[config.mk]
export PLATFORM = ihp-sg13g2
export DESIGN_NAME = cmpl_seq
export DESIGN_NICKNAME = d
export VERILOG_FILES = /design/src/rtl/cmpl_seq.sv
export SDC_FILE = /design/constraint.sdc
export NUM_CORES = 1
export LEC_CHECK = 0
export ABC_AREA = 1
export BUFFER_PORTS_ARGS = -buffer_cell sg13g2_buf_2
export CAP_MARGIN = 10
export CORE_MARGIN = 25
export CORE_UTILIZATION = 55
export CTS_BUF_LIST = sg13g2_buf_16
export DETAILED_ROUTE_END_ITERATION = 8
export GPL_ROUTABILITY_DRIVEN = 0
export GPL_TIMING_DRIVEN = 0
export PLACE_DENSITY = 0.81
export SYNTH_ARGS = -nofsm -noshare
export SYNTH_HDL_FRONTEND = slang
export SYNTH_SLANG_ARGS = --single-unit
[constraint.sdc]
create_clock -name clk -period 2.1 [get_ports clk]
set_input_delay 0.21 -clock clk [delete_from_list [all_inputs] [get_ports clk]]
set_output_delay 0.21 -clock clk [all_outputs]
set_load 0.005 [all_outputs]
[src/rtl/cmpl_seq.sv]
// Digit-serial two's-complement engine: NEG / ABS / ONES / PASS, DIGIT bits per cycle, LSB first.
// Define CMPL_SAT_EN to saturate the most-negative overflow to the most-positive value.
module cmpl_seq #(
  parameter int unsigned WIDTH = 8,
  parameter int unsigned DIGIT = 2
) (
  input  logic             clk,
  input  logic             reset,
  input  logic             start,
  input  logic [1:0]       mode,
  input  logic [WIDTH-1:0] data_in,
  output logic             busy,
  output logic             done,
  output logic [WIDTH-1:0] result,
  output logic             ovf
);

  localparam int unsigned N  = WIDTH / DIGIT;
  localparam int unsigned CW = (N > 1) ? $clog2(N) : 1;

  localparam logic [1:0] MODE_NEG  = 2'b00;
  localparam logic [1:0] MODE_ABS  = 2'b01;
  localparam logic [1:0] MODE_ONES = 2'b10;
  localparam logic [1:0] MODE_PASS = 2'b11;

  localparam logic [WIDTH-1:0] MOST_NEG = {1'b1, {(WIDTH-1){1'b0}}};
`ifdef CMPL_SAT_EN
  localparam logic [WIDTH-1:0] MOST_POS = {1'b0, {(WIDTH-1){1'b1}}};
`endif

  typedef enum logic [1:0] {S_IDLE, S_RUN, S_DONE} state_t;

  state_t           state, state_n;
  logic [WIDTH-1:0] opnd;
  logic [WIDTH-1:0] acc;
  logic [WIDTH-1:0] acc_n;
  logic [CW-1:0]    cnt;
  logic             invert;
  logic             carry;
  logic             ovf_pend;

  logic             latch;
  logic             last;
  logic             inv_c;
  logic             cin_c;
  logic             ovf_c;
  logic [DIGIT-1:0] dsel;
  logic [DIGIT:0]   sum;

  // Next state, per-operation control decode and the slice adder
  always_comb begin
    state_n = state;
    latch   = 1'b0;
    last    = 1'b0;
    inv_c   = 1'b0;
    cin_c   = 1'b0;

    case (mode)
      MODE_NEG:  begin inv_c = 1'b1;             cin_c = 1'b1;             end
      MODE_ABS:  begin inv_c = data_in[WIDTH-1]; cin_c = data_in[WIDTH-1]; end
      MODE_ONES: begin inv_c = 1'b1;             cin_c = 1'b0;             end
      MODE_PASS: begin inv_c = 1'b0;             cin_c = 1'b0;             end
      default:   begin inv_c = 1'b0;             cin_c = 1'b0;             end
    endcase
    ovf_c = ((mode == MODE_NEG) || (mode == MODE_ABS)) && (data_in == MOST_NEG);

    dsel  = invert ? ~opnd[DIGIT-1:0] : opnd[DIGIT-1:0];
    sum   = {1'b0, dsel} + (DIGIT+1)'(carry);
    // New slice enters at the top; after N shifts the first slice sits at the LSB
    acc_n = WIDTH'({sum[DIGIT-1:0], acc} >> DIGIT);

    case (state)
      S_IDLE, S_DONE: begin
        if (start) begin
          latch   = 1'b1;
          state_n = S_RUN;
        end else begin
          state_n = S_IDLE;
        end
      end
      S_RUN: begin
        if (cnt == CW'(N-1)) begin
          last    = 1'b1;
          state_n = S_DONE;
        end
      end
      default: state_n = S_IDLE;
    endcase
  end

  // State register, datapath and registered outputs
  always_ff @(posedge clk) begin
    if (reset) begin
      state    <= S_IDLE;
      opnd     <= '0;
      acc      <= '0;
      cnt      <= '0;
      invert   <= 1'b0;
      carry    <= 1'b0;
      ovf_pend <= 1'b0;
      busy     <= 1'b0;
      done     <= 1'b0;
      result   <= '0;
      ovf      <= 1'b0;
    end else begin
      state <= state_n;
      busy  <= (state_n == S_RUN);
      done  <= (state_n == S_DONE);

      if (latch) begin
        opnd     <= data_in;
        invert   <= inv_c;
        carry    <= cin_c;
        ovf_pend <= ovf_c;
        cnt      <= '0;
      end else if (state == S_RUN) begin
        opnd  <= opnd >> DIGIT;
        carry <= sum[DIGIT];
        acc   <= acc_n;
        cnt   <= cnt + CW'(1);
      end

      if (last) begin
`ifdef CMPL_SAT_EN
        result <= ovf_pend ? MOST_POS : acc_n;
`else
        result <= acc_n;
`endif
        ovf    <= ovf_pend;
      end
    end
  end

endmodule

==> summary.md, run 1 <==
| Metric | Value |
|---|---|
| Placement row count | 17 |
| Overall power | between 1.5 and 2 mW |
| Postcts setup bufs | 0 |
| Initial DRC Count | 116 |
| ANT nets after route | 0 |
| Clock Sink Count | 30 |
| Worst slack at placement | 0.786 ns |
| CTS buffer count | 9 |
| Post-route clock skew | ~0.0027 ns |
| Power per cell area | 507 nW/um^2 |
| CP Data Arrival Time | 1.37 ns |
| FF-to-FF path depth | 8 |
| Pre-antenna DRT Iters | 4 |
| Post-synth cell types | 23 |
| Critical path depth | 8 |
| Register area share after synthesis | 0.570 |
| Worst skew pair latency | about 0.16 ns |
| Worst Path Buf+Inv | 4 |
| Clock Pin Slew Worst Setup and Hold Paths | 0.02 ns |
| Via count | 1314 |
| CTS Hold Bufs | 0 |
| Clock power share | 0.472 |
| GRT overflow | 0 |
| Max-fanout violation count | 0 |
| Setup violations, final | 0 |
| Top Family by Delay on Critical Path | buffers and inverters |
| Area grow syn2layout | 34.7% |
| Final #Nets | 242 |
| Critical Path Max Stage Delay | ~0.22 ns |
| Crit path setup slack, layout | 0.759 ns |
| Synth warnings | 1 |
| Port bufs | 23 |
| CP Class | register to register |
| Non-Filler Instances | approximately 230 |
| Synth Cell Area | roughly 2600 um^2 |
| DR vias/cell | 5.74 |
| DIE HEIGHT | 118 um |
| Root Buffer | buf_16 |
| Die X-Extent | 118 um |
| CTS Buffer Depth | 2 |
| Fin crit period | 1.34 ns |
| Diode count | 0 |
| Crit path max-delay cell type | dfrbpq_1 |
| Total Negative Setup Slacks | 0 ns |
| Dpl cells | 218 |
| # Taps | 0 |
| Seq cells post-synth | 30 |
| Switching Fraction | 0.165 |
| Synthesized netlist cell count | 158 |
| # fillers | 173 |
| Hold Path Class | input pin to register |
| Overall Global Routing Usage | 0.0577 |
| Logic pwr share | 0.060 |
| Share of layout cells above drive strength 1 | 0.188 |
| # IOs | 24 |
| Largest net degree at the start of global routing | 9 |
| Routed Wire Length | between 5 and 6 mm |
| Starting Density | 0.593 |
| DP HPWL | between 3 and 4 mm |
| RSZ-0062 raised after global routing | false |
| Worst endpoint required time | 2.13 ns |
| Hold path depth | 3 |
| Vias in the first global route | 1277 |
| Syn Area/Cell | between 15 and 20 um^2 |
| Outcome | completed |
| Leakage Power | approximately 80 nW |
| Core area | 4350 um^2 |
| DRC | 0 |
| Final worst-path cycle share | 0.639 |
| Global-route wire length before repair | 8.58 mm |
| Htree depth | 3 |
| Max IR drop VDD | roughly 4.8 mV |
| Achievable frequency | ~750 MHz |
| Worst-path cell chain | nand2_2 > buf_8 > buf_1 > nor2_2 > buf_8 > buf_1 > o21ai_1 > a21oi_1 |
| DIE AREA | 14000 um^2 |
| Initial antenna violation count | 0 |
| Switching power | 0.290 mW |
| DR WL/cell | around 23 um |
| Worst hold margin | 0.273 ns |
| CP max FO | 8 |
| CTS tree | built |
| Reg power frac | 0.468 |
| Final Max Slew Viols | 0 |
| CP endpoint kind | register |
| Max-slew headroom | 0.923 |
| Worst slew pin tran | 0.192 ns |
| Post-cts gate resize count | 0 |
| Hold Vio Cnt, Final | 0 |
| Critical Path Source Type | register |
| Maxcap violations | 0 |
| P_int | 1.47 mW |
-- area by class of cell --
cell class | instances | area, um^2 | share of cell area
Sequential cell | 30 | 1470 | 0.423
Clock buffer | 9 | 408 | 0.117
Multi-Input combinational cell | 100 | 895 | 0.257
Clock inverter | 2 | 10.9 | 0.00313
Buffer | 6 | 87.1 | 0.0251
Tie cell | 30 | 218 | 0.0626
Inverter | 21 | 122 | 0.0350
Timing Repair Buffer | 31 | 267 | 0.0767
-- layer usage --
metal	GRT usage	routed length [um]	up-vias
Metal5	0	0	-
Metal4	0	269	0
Metal3	0.0768	2100	55
Metal2	0.165	3010	597
Metal1	-	-	662
-- layout by cell type (no fill, tap or decap) --
cell type	count
dfrbpq_1	30
tiehi	30
buf_2	25
o21ai_1	25
inv_1	21
a21oi_1	20
nand2_1	16
nor2_1	12
buf_1	9
buf_16	9
nand3_1	6
nor3_1	5
nand2b_1	4
nor2_2	3
a221oi_1	3
buf_8	2
nor4_1	2
inv_4	1
xnor2_1	1
xor2_1	1
nand2_2	1
buf_4	1
nor2b_1	1
inv_2	1
-- logic make-up (layout without fill, tap and decap cells) --
kind of cell / count (synthesis) / after routing / synth area share
other cells: 1 / 30 / 0.00281
flops: 30 / 30 / 0.570
buf+inv: 27 / 69 / 0.0809
simple gates: 50 / 50 / 0.160
compound gates: 48 / 48 / 0.175
xor+xnor: 2 / 2 / 0.0113
-- synthesized netlist by cell type --
master / instances / area [um^2]
nor2b_1: 1 / 9.07
a221oi_1: 3 / 43.5
nor4_1: 2 / 21.8
buf_2: 2 / 18.1
buf_1: 1 / 7.26
buf_8: 2 / 47.2
xor2_1: 1 / 14.5
inv_4: 1 / 10.9
inv_2: 1 / 7.26
buf_4: 1 / 14.5
nor3_1: 5 / 45.4
nor2_1: 12 / 87.1
tiehi: 1 / 7.26
nand2_2: 1 / 10.9
dfrbpq_1: 30 / 1470
a21oi_1: 20 / 181
nand2_1: 16 / 116
nand2b_1: 4 / 36.3
inv_1: 19 / 103
nor2_2: 3 / 32.7
nand3_1: 6 / 54.4
o21ai_1: 25 / 227
xnor2_1: 1 / 14.5
-- registers in the layout (all words and copies together) (netlist names) --
signal	flops
acc	6
state	1
opnd	8
cnt	2
result	8
invert	1
ovf_pend	1
carry	1
ovf	1
done	1
-- path summary, 6_finish.rpt --
kind                                from         to  slack, ns
worst max-delay path            state[0]  result[4]       0.76
worst min-delay path               reset     acc[6]       0.27
worst max register to register  state[0]  result[4]       0.76
worst min register to register    acc[2]  result[0]       0.29
-- worst reg2reg max path: stages, from the launching register on --
cell and delay (ns):
dfrbpq_1 0.22, nand2_2 0.09, buf_8 0.09, buf_1 0.15
nor2_2 0.20, buf_8 0.13, buf_1 0.17, o21ai_1 0.11
a21oi_1 0.08
-- power groups by stage --
stage,Sequential [mW],Clock (mW),Combinational [mW]
after floorplan,0.826,0,0.0669
after global placement,0.829,0,0.0895
after CTS,0.826,0.839,0.103
after detailed placement,0.830,0,0.0988
final,0.826,0.833,0.105
after global routing,0.828,0.868,0.120
-- stage by stage --
step                instance area, um^2  utilization
floorplan                          2790            -
global placement                   3000        0.690
detailed placement                 3060        0.703
CTS                                3480        0.799
global route                       3480        0.799
finish                             3480        0.799
Note: power is estimated with default switching activity, not from simulation.
==> run 2, diff against run 1 <==
Settings changed: ABC_AREA 1 to 0, CORE_UTILIZATION 55 to 50, PLACE_DENSITY 0.81 to 0.78.
Clock period 2.1 ns to 1.14 ns, I/O delays scaled along.
==> summary.md, run 2 <==
| Metric | Value |
|---|---|
| Outcome | completed |
| Starting Density | 0.538 |
| Seq cells post-synth | 30 |
| Post-synth top cells | 36 x nand2_1, 30 x dfrbpq_1, 18 x a21oi_1 |
| Diode count | 0 |
| Share of layout cells above drive strength 1 | 0.211 |
| Synth warnings | 1 |
| Final #Nets | 240 |
| Worst-path cell chain | nor2b_2 > buf_8 > buf_2 > mux2_1 > nor2_1 > nor3_2 |
| Routed Wire Length | 5.17 mm |
| Commonest non-fill, non-tap cell in the layout | nand2_1 |
| DIE AREA | 15000 um^2 |
| # IOs | 24 |
| Final Max Slew Viols | 0 |
| Top cell type's share of synthesized area | 0.558 |
| DIE HEIGHT | 123 um |
| Placed cell area | about 3100 um^2 |
| Synthesized netlist cell count | 149 |
| Design Area, Final | 3580 um^2 |
| Htree depth | 3 |
| CTS tree | built |
| Commonest cells after routing, fill and taps aside | 36 x nand2_1, 30 x dfrbpq_1, 30 x tiehi |
| CP Class | register to register |
| Most instantiated library cell after synthesis | nand2_1 |
| Clock Sink Count | 30 |
| Wl on Metal2 | 2.95 mm |
| Leakage Power | approximately 110 nW |
| Worst slack at placement | 0.0201 ns |
| ANT nets after route | 0 |
| Worst endpoint required time | about 1.2 ns |
| # fillers | around 220 |
| CP endpoint kind | register |
| Global-route wire length before repair | roughly 8.2 mm |
| Achievable frequency | 949 MHz |
| FF/Latch Area | between 1000 and 1500 um^2 |
| Hold Path Class | input pin to register |
| Clock Pin Slew Worst Setup and Hold Paths | 0.02 ns |
| Via count | between 1000 and 1500 |
| Vias in the first global route | about 1200 |
| Worst skew pair latency | 0.16 ns |
| GRT overflow | 0 |
| Initial DRC Count | 77 |
| Port bufs | 23 |
| Initial antenna violation count | 0 |
| Critical Path Source Type | register |
| Max-fanout violation count | 0 |
| WL Metal4 | ~220 um |
| Pre-antenna DRT Iters | 4 |
| Register area share after synthesis | 0.558 |
| CTS Buffer Depth | 2 |
| CP Data Arrival Time | 1.08 ns |
| DR WL/cell | 22.8 um |
| Overall Global Routing Usage | 0.0493 |
| Crit path max-delay cell type | dfrbpq_1 |
| Top FF cell, synth | dfrbpq_1 |
| Maxcap violations | 0 |
| Worst slew pin tran | approximately 0.19 ns |
| Critical Path Max Stage Delay | ~0.22 ns |
| Setup violations, final | 0 |
| RSZ-0062 raised after global routing | false |
| CP max FO | 8 |
| CTS buffer count | 9 |
| Syn Area/Cell | roughly 18 um^2 |
| Synth Cell Area | 2630 um^2 |
| Power per cell area | 900 nW/um^2 |
| Core Util, Final | 0.731 |
| Area of the multi-input gates | approximately 1100 um^2 |
| Total Negative Setup Slacks | 0 ns |
| DR WL Metal3 | around 2 mm |
| DRC | 0 |
| Fin crit period | 1.05 ns |
| Hold Vio Cnt, Final | 0 |
| Top sig layer | Metal4 |
| Die X-Extent | about 120 um |
| Top cell type by total area after synthesis | dfrbpq_1 |
| Main area contributors after synthesis | dfrbpq_1 56%, nand2_1 9.9%, a21oi_1 6.2%, nor2_1 4.7%, mux2_1 2.8% |
| Post-synth cell types | 28 |
| Root Buffer | buf_16 |
| CTS Hold Bufs | 0 |
| Post-route clock skew | 0.00229 ns |
| DP HPWL | 3.92 mm |
| Area grow syn2layout | 36.0% |
| Max-slew headroom | 0.925 |
| DR vias/cell | 5.25 |
| Core area | 4900 um^2 |
| Largest net degree at the start of global routing | 9 |
| # Taps | 0 |
| Final worst-path cycle share | 0.924 |
| Placement row count | 18 |
| Max IR drop VDD | 4.60 mV |
| Crit path setup slack, layout | 0.0864 ns |
| Top Registers | opnd (8), result (8), acc (6) |
-- run 2: changes by cell type after synthesis, moves of 3 or more --
| cell | before | now |
|---|---|---|
| nand3_1 | 6 | 1 |
| mux2_2 | 0 | 3 |
| mux2_1 | 0 | 4 |
| nand2_1 | 16 | 36 |
| inv_1 | 19 | 0 |
| o21ai_1 | 25 | 2 |
| nor3_2 | 0 | 3 |
| nor2_1 | 12 | 17 |
-- run 2: kinds of logic (layout without fill, tap and decap cells) --
group	count (synthesis)	count (layout)	synth area share
AO/OA/AOI/OAI	22	22	0.0785
XOR/XNOR	5	5	0.0275
buffers and inverters	7	56	0.0358
flip-flops	30	30	0.558
multiplexers	7	7	0.0503
other	1	30	0.00275
AND/OR/NAND/NOR	77	77	0.247
-- run 2: layout make-up --
cell class | count | share of cell area
Clock buffer | 9 | 0.114
Clock inverter | 2 | 0.00304
Sequential cell | 30 | 0.410
Timing Repair Buffer | 38 | 0.0891
Buffer | 7 | 0.0263
Tie cell | 30 | 0.0608
Multi-Input combinational cell | 111 | 0.297
-- run 2: path summary, 6_finish.rpt --
kind / startpoint / endpoint / slack [ns] / cells after the start
setup / recovery: state[0] / opnd[5] / 0.09 / 6
hold reg to reg: result[3] / result[3] / 0.29 / 2
hold / removal: data_in[6] / opnd[6] / 0.14 / 3
setup reg to reg: state[0] / opnd[5] / 0.09 / 6
-- run 2: report_power, final --
group | total, mW | switching [mW] | internal, mW
registers | 1.50 | 0.0233 | 1.48
logic | 0.196 | 0.104 | 0.0923
clock network | 1.53 | 0.379 | 1.15
-- run 2: metrics by stage --
stage | hold WS, ns | power [mW] | cells
final | 0.142 | 3.23 | 227
after global routing | 0.150 | 3.31 | 227
after CTS | 0.140 | 3.23 | 220
after detailed placement | 0.286 | 1.70 | 209
after global placement | 0.281 | 1.68 | 201
after floorplan | 0.216 | 1.64 | 178
-- run 2: layer usage --
metal,vias up,track usage
Metal1,647,-
Metal2,510,0.138
Metal3,34,0.0677
Metal4,0,0
Metal5,-,0
-- run 2: timing repair --
action	CTS	global route
setup endpoints to repair	0	5
setup buffers	0	7
resized for setup	0	1
-- run 2: worst max-delay path, delay by kind of cell, from the launching register on --
| kind | cells | cell delay [ns] |
|---|---|---|
| flops | 1 | 0.22 |
| buf+inv | 2 | 0.25 |
| mux | 1 | 0.19 |
| simple gates | 3 | 0.27 |
==> run 3, diff against run 2 <==
Clock period 1.14 ns to 0.9 ns, I/O delays scaled along.
==> summary.md, run 3 (synthesis results as in run 2) <==
| Metric | Value |
|---|---|
| CP endpoint | result[2] |
| CP endpoint kind | register |
| Clock Pin Slew Worst Setup and Hold Paths | 0.02 ns |
| DP HPWL | 3.92 mm |
| Final worst-path cycle share | 0.960 |
| Overall Global Routing Usage | 0.0503 |
| Core area | a little under 5000 um^2 |
| Wl on Metal2 | 3.14 mm |
| Pre-antenna DRT Iters | 5 |
| Maxcap violations | 0 |
| Commonest non-fill, non-tap cell in the layout | nand2_1 |
| Top sig layer | Metal4 |
| CTS tree | built |
| Worst reg2reg setup slack | 0.04 ns |
| Worst skew pair latency | 0.16 ns |
| Port bufs | 23 |
| Area of the multi-input gates | ~1100 um^2 |
| # IOs | 24 |
| CP Class | register to register |
| Routed Wire Length | around 5.4 mm |
| Max IR drop VDD | 10.9 mV |
| Commonest cells after routing, fill and taps aside | 36 x nand2_1, 30 x tiehi, 28 x dfrbpq_1 |
| # fillers | 208 |
| CTS buffer count | 9 |
| CTS Hold Bufs | 0 |
| ANT nets after route | 0 |
| CP max FO | 8 |
| FF/Latch Area | 1470 um^2 |
| Post-route clock skew | 0.00208 ns |
| CTS Buffer Depth | 2 |
| Setup violations, final | 0 |
| Clock Sink Count | 30 |
| Achievable frequency | approximately 1200 MHz |
| RSZ-0062 raised after global routing | true |
| Top Registers | opnd (8), result (8), acc (6) |
| WL Metal4 | about 200 um |
| Initial antenna violation count | 0 |
| Fin crit period | 0.864 ns |
| Via count | 1218 |
| Max-slew headroom | 0.917 |
| Area grow syn2layout | 40.4% |
| Reg-to-reg startpoint | done |
| Worst endpoint required time | 0.93 ns |
| DR WL/cell | 23.6 um |
| Placement row count | 18 |
| GRT overflow | 0 |
| Final Max Slew Viols | 0 |
| Initial DRC Count | 63 |
| Outcome | completed |
| Global-route wire length before repair | 8.45 mm |
| Starting Density | 0.538 |
| Core Util, Final | 0.755 |
| Leakage Power | 104 nW |
| Hold Path Class | input pin to register |
| Final #Nets | 242 |
| Hold Vio Cnt, Final | 0 |
| # Taps | 0 |
| Share of layout cells above drive strength 1 | 0.262 |
| Worst slew pin tran | around 0.21 ns |
| DRC | 0 |
| Max-fanout violation count | 0 |
| CP Data Arrival Time | 0.89 ns |
| DR WL Metal3 | 2.06 mm |
| Largest net degree at the start of global routing | 9 |
| Vias in the first global route | 1251 |
| Crit path setup slack, layout | 0.0357 ns |
| Critical Path Source Type | register |
| Crit path launch | done |
| DIE HEIGHT | 123 um |
| Htree depth | 3 |
| DIE AREA | 15000 um^2 |
| Die X-Extent | 123 um |
| Worst R2R End | result[2] |
| Worst slack at placement | -0.220 ns |
| DR vias/cell | roughly 5.3 |
| Root Buffer | buf_16 |
| FF-to-FF path depth | 6 |
| Power per cell area | ~1100 nW/um^2 |
| Diode count | 0 |
-- run 3: worst min path at each step --
| stage | start | endpoint | slack [ns] | cells after the start |
|---|---|---|---|---|
| after floorplan | data_in[6] | opnd[6] | 0.19 | 2 |
| final | data_in[6] | opnd[6] | 0.12 | 3 |
| after detailed placement | data_in[6] | opnd[6] | 0.28 | 3 |
| after CTS | data_in[6] | opnd[6] | 0.12 | 3 |
| after global placement | data_in[6] | opnd[6] | 0.27 | 3 |
| after global routing | data_in[6] | opnd[6] | 0.13 | 3 |
-- run 3: worst max-delay path: stages (launching register included) --
cell	delay (ns)
dfrbpq_2	0.19
nand2b_2	0.15
or2_1	0.13
buf_4	0.09
buf_8	0.08
nand2_1	0.05
a21oi_1	0.06
-- run 3: metrics by stage --
| step | instances | setup TNS, ns | hold WS (ns) | power (mW) | area (um^2) |
|---|---|---|---|---|---|
| detailed placement | 209 | -2.71 | 0.283 | 2.15 | 3110 |
| floorplan | 178 | 0 | 0.192 | 2.07 | 2840 |
| global placement | 201 | 0 | 0.271 | 2.13 | 3050 |
| global route | 229 | -0.0707 | 0.126 | 4.23 | 3700 |
| finish | 229 | 0 | 0.118 | 4.12 | 3700 |
| CTS | 224 | 0 | 0.116 | 4.11 | 3590 |
-- run 3: per-layer routing --
metal / GRT usage / vias to the layer above
Metal5: 0 / -
Metal4: 0 / 0
Metal3: 0.0698 / 31
Metal2: 0.139 / 533
Metal1: - / 654
-- run 3: area by class of cell --
type                            count  share of cell area
Buffer                              7              0.0255
Clock buffer                        9               0.110
Clock inverter                      2             0.00294
Multi-Input combinational cell    111               0.292
Sequential cell                    30               0.398
Tie cell                           30              0.0589
Timing Repair Buffer               40               0.112
-- run 3: timing repair --
| action | 4_1_cts | 5_1_grt |
|---|---|---|
| gates resized for setup | 11 | 11 |
| setup endpoints to repair | 21 | 20 |
| pin swaps | 0 | 1 |
| setup buffers | 4 | 5 |
-- run 3: power breakdown --
| group | switching, mW | internal, mW | total [mW] |
|---|---|---|---|
| Combinational | 0.142 | 0.140 | 0.282 |
| Sequential | 0.0304 | 1.88 | 1.91 |
| Clock | 0.477 | 1.45 | 1.93 |
| Total | 0.650 | 3.47 | 4.12 |
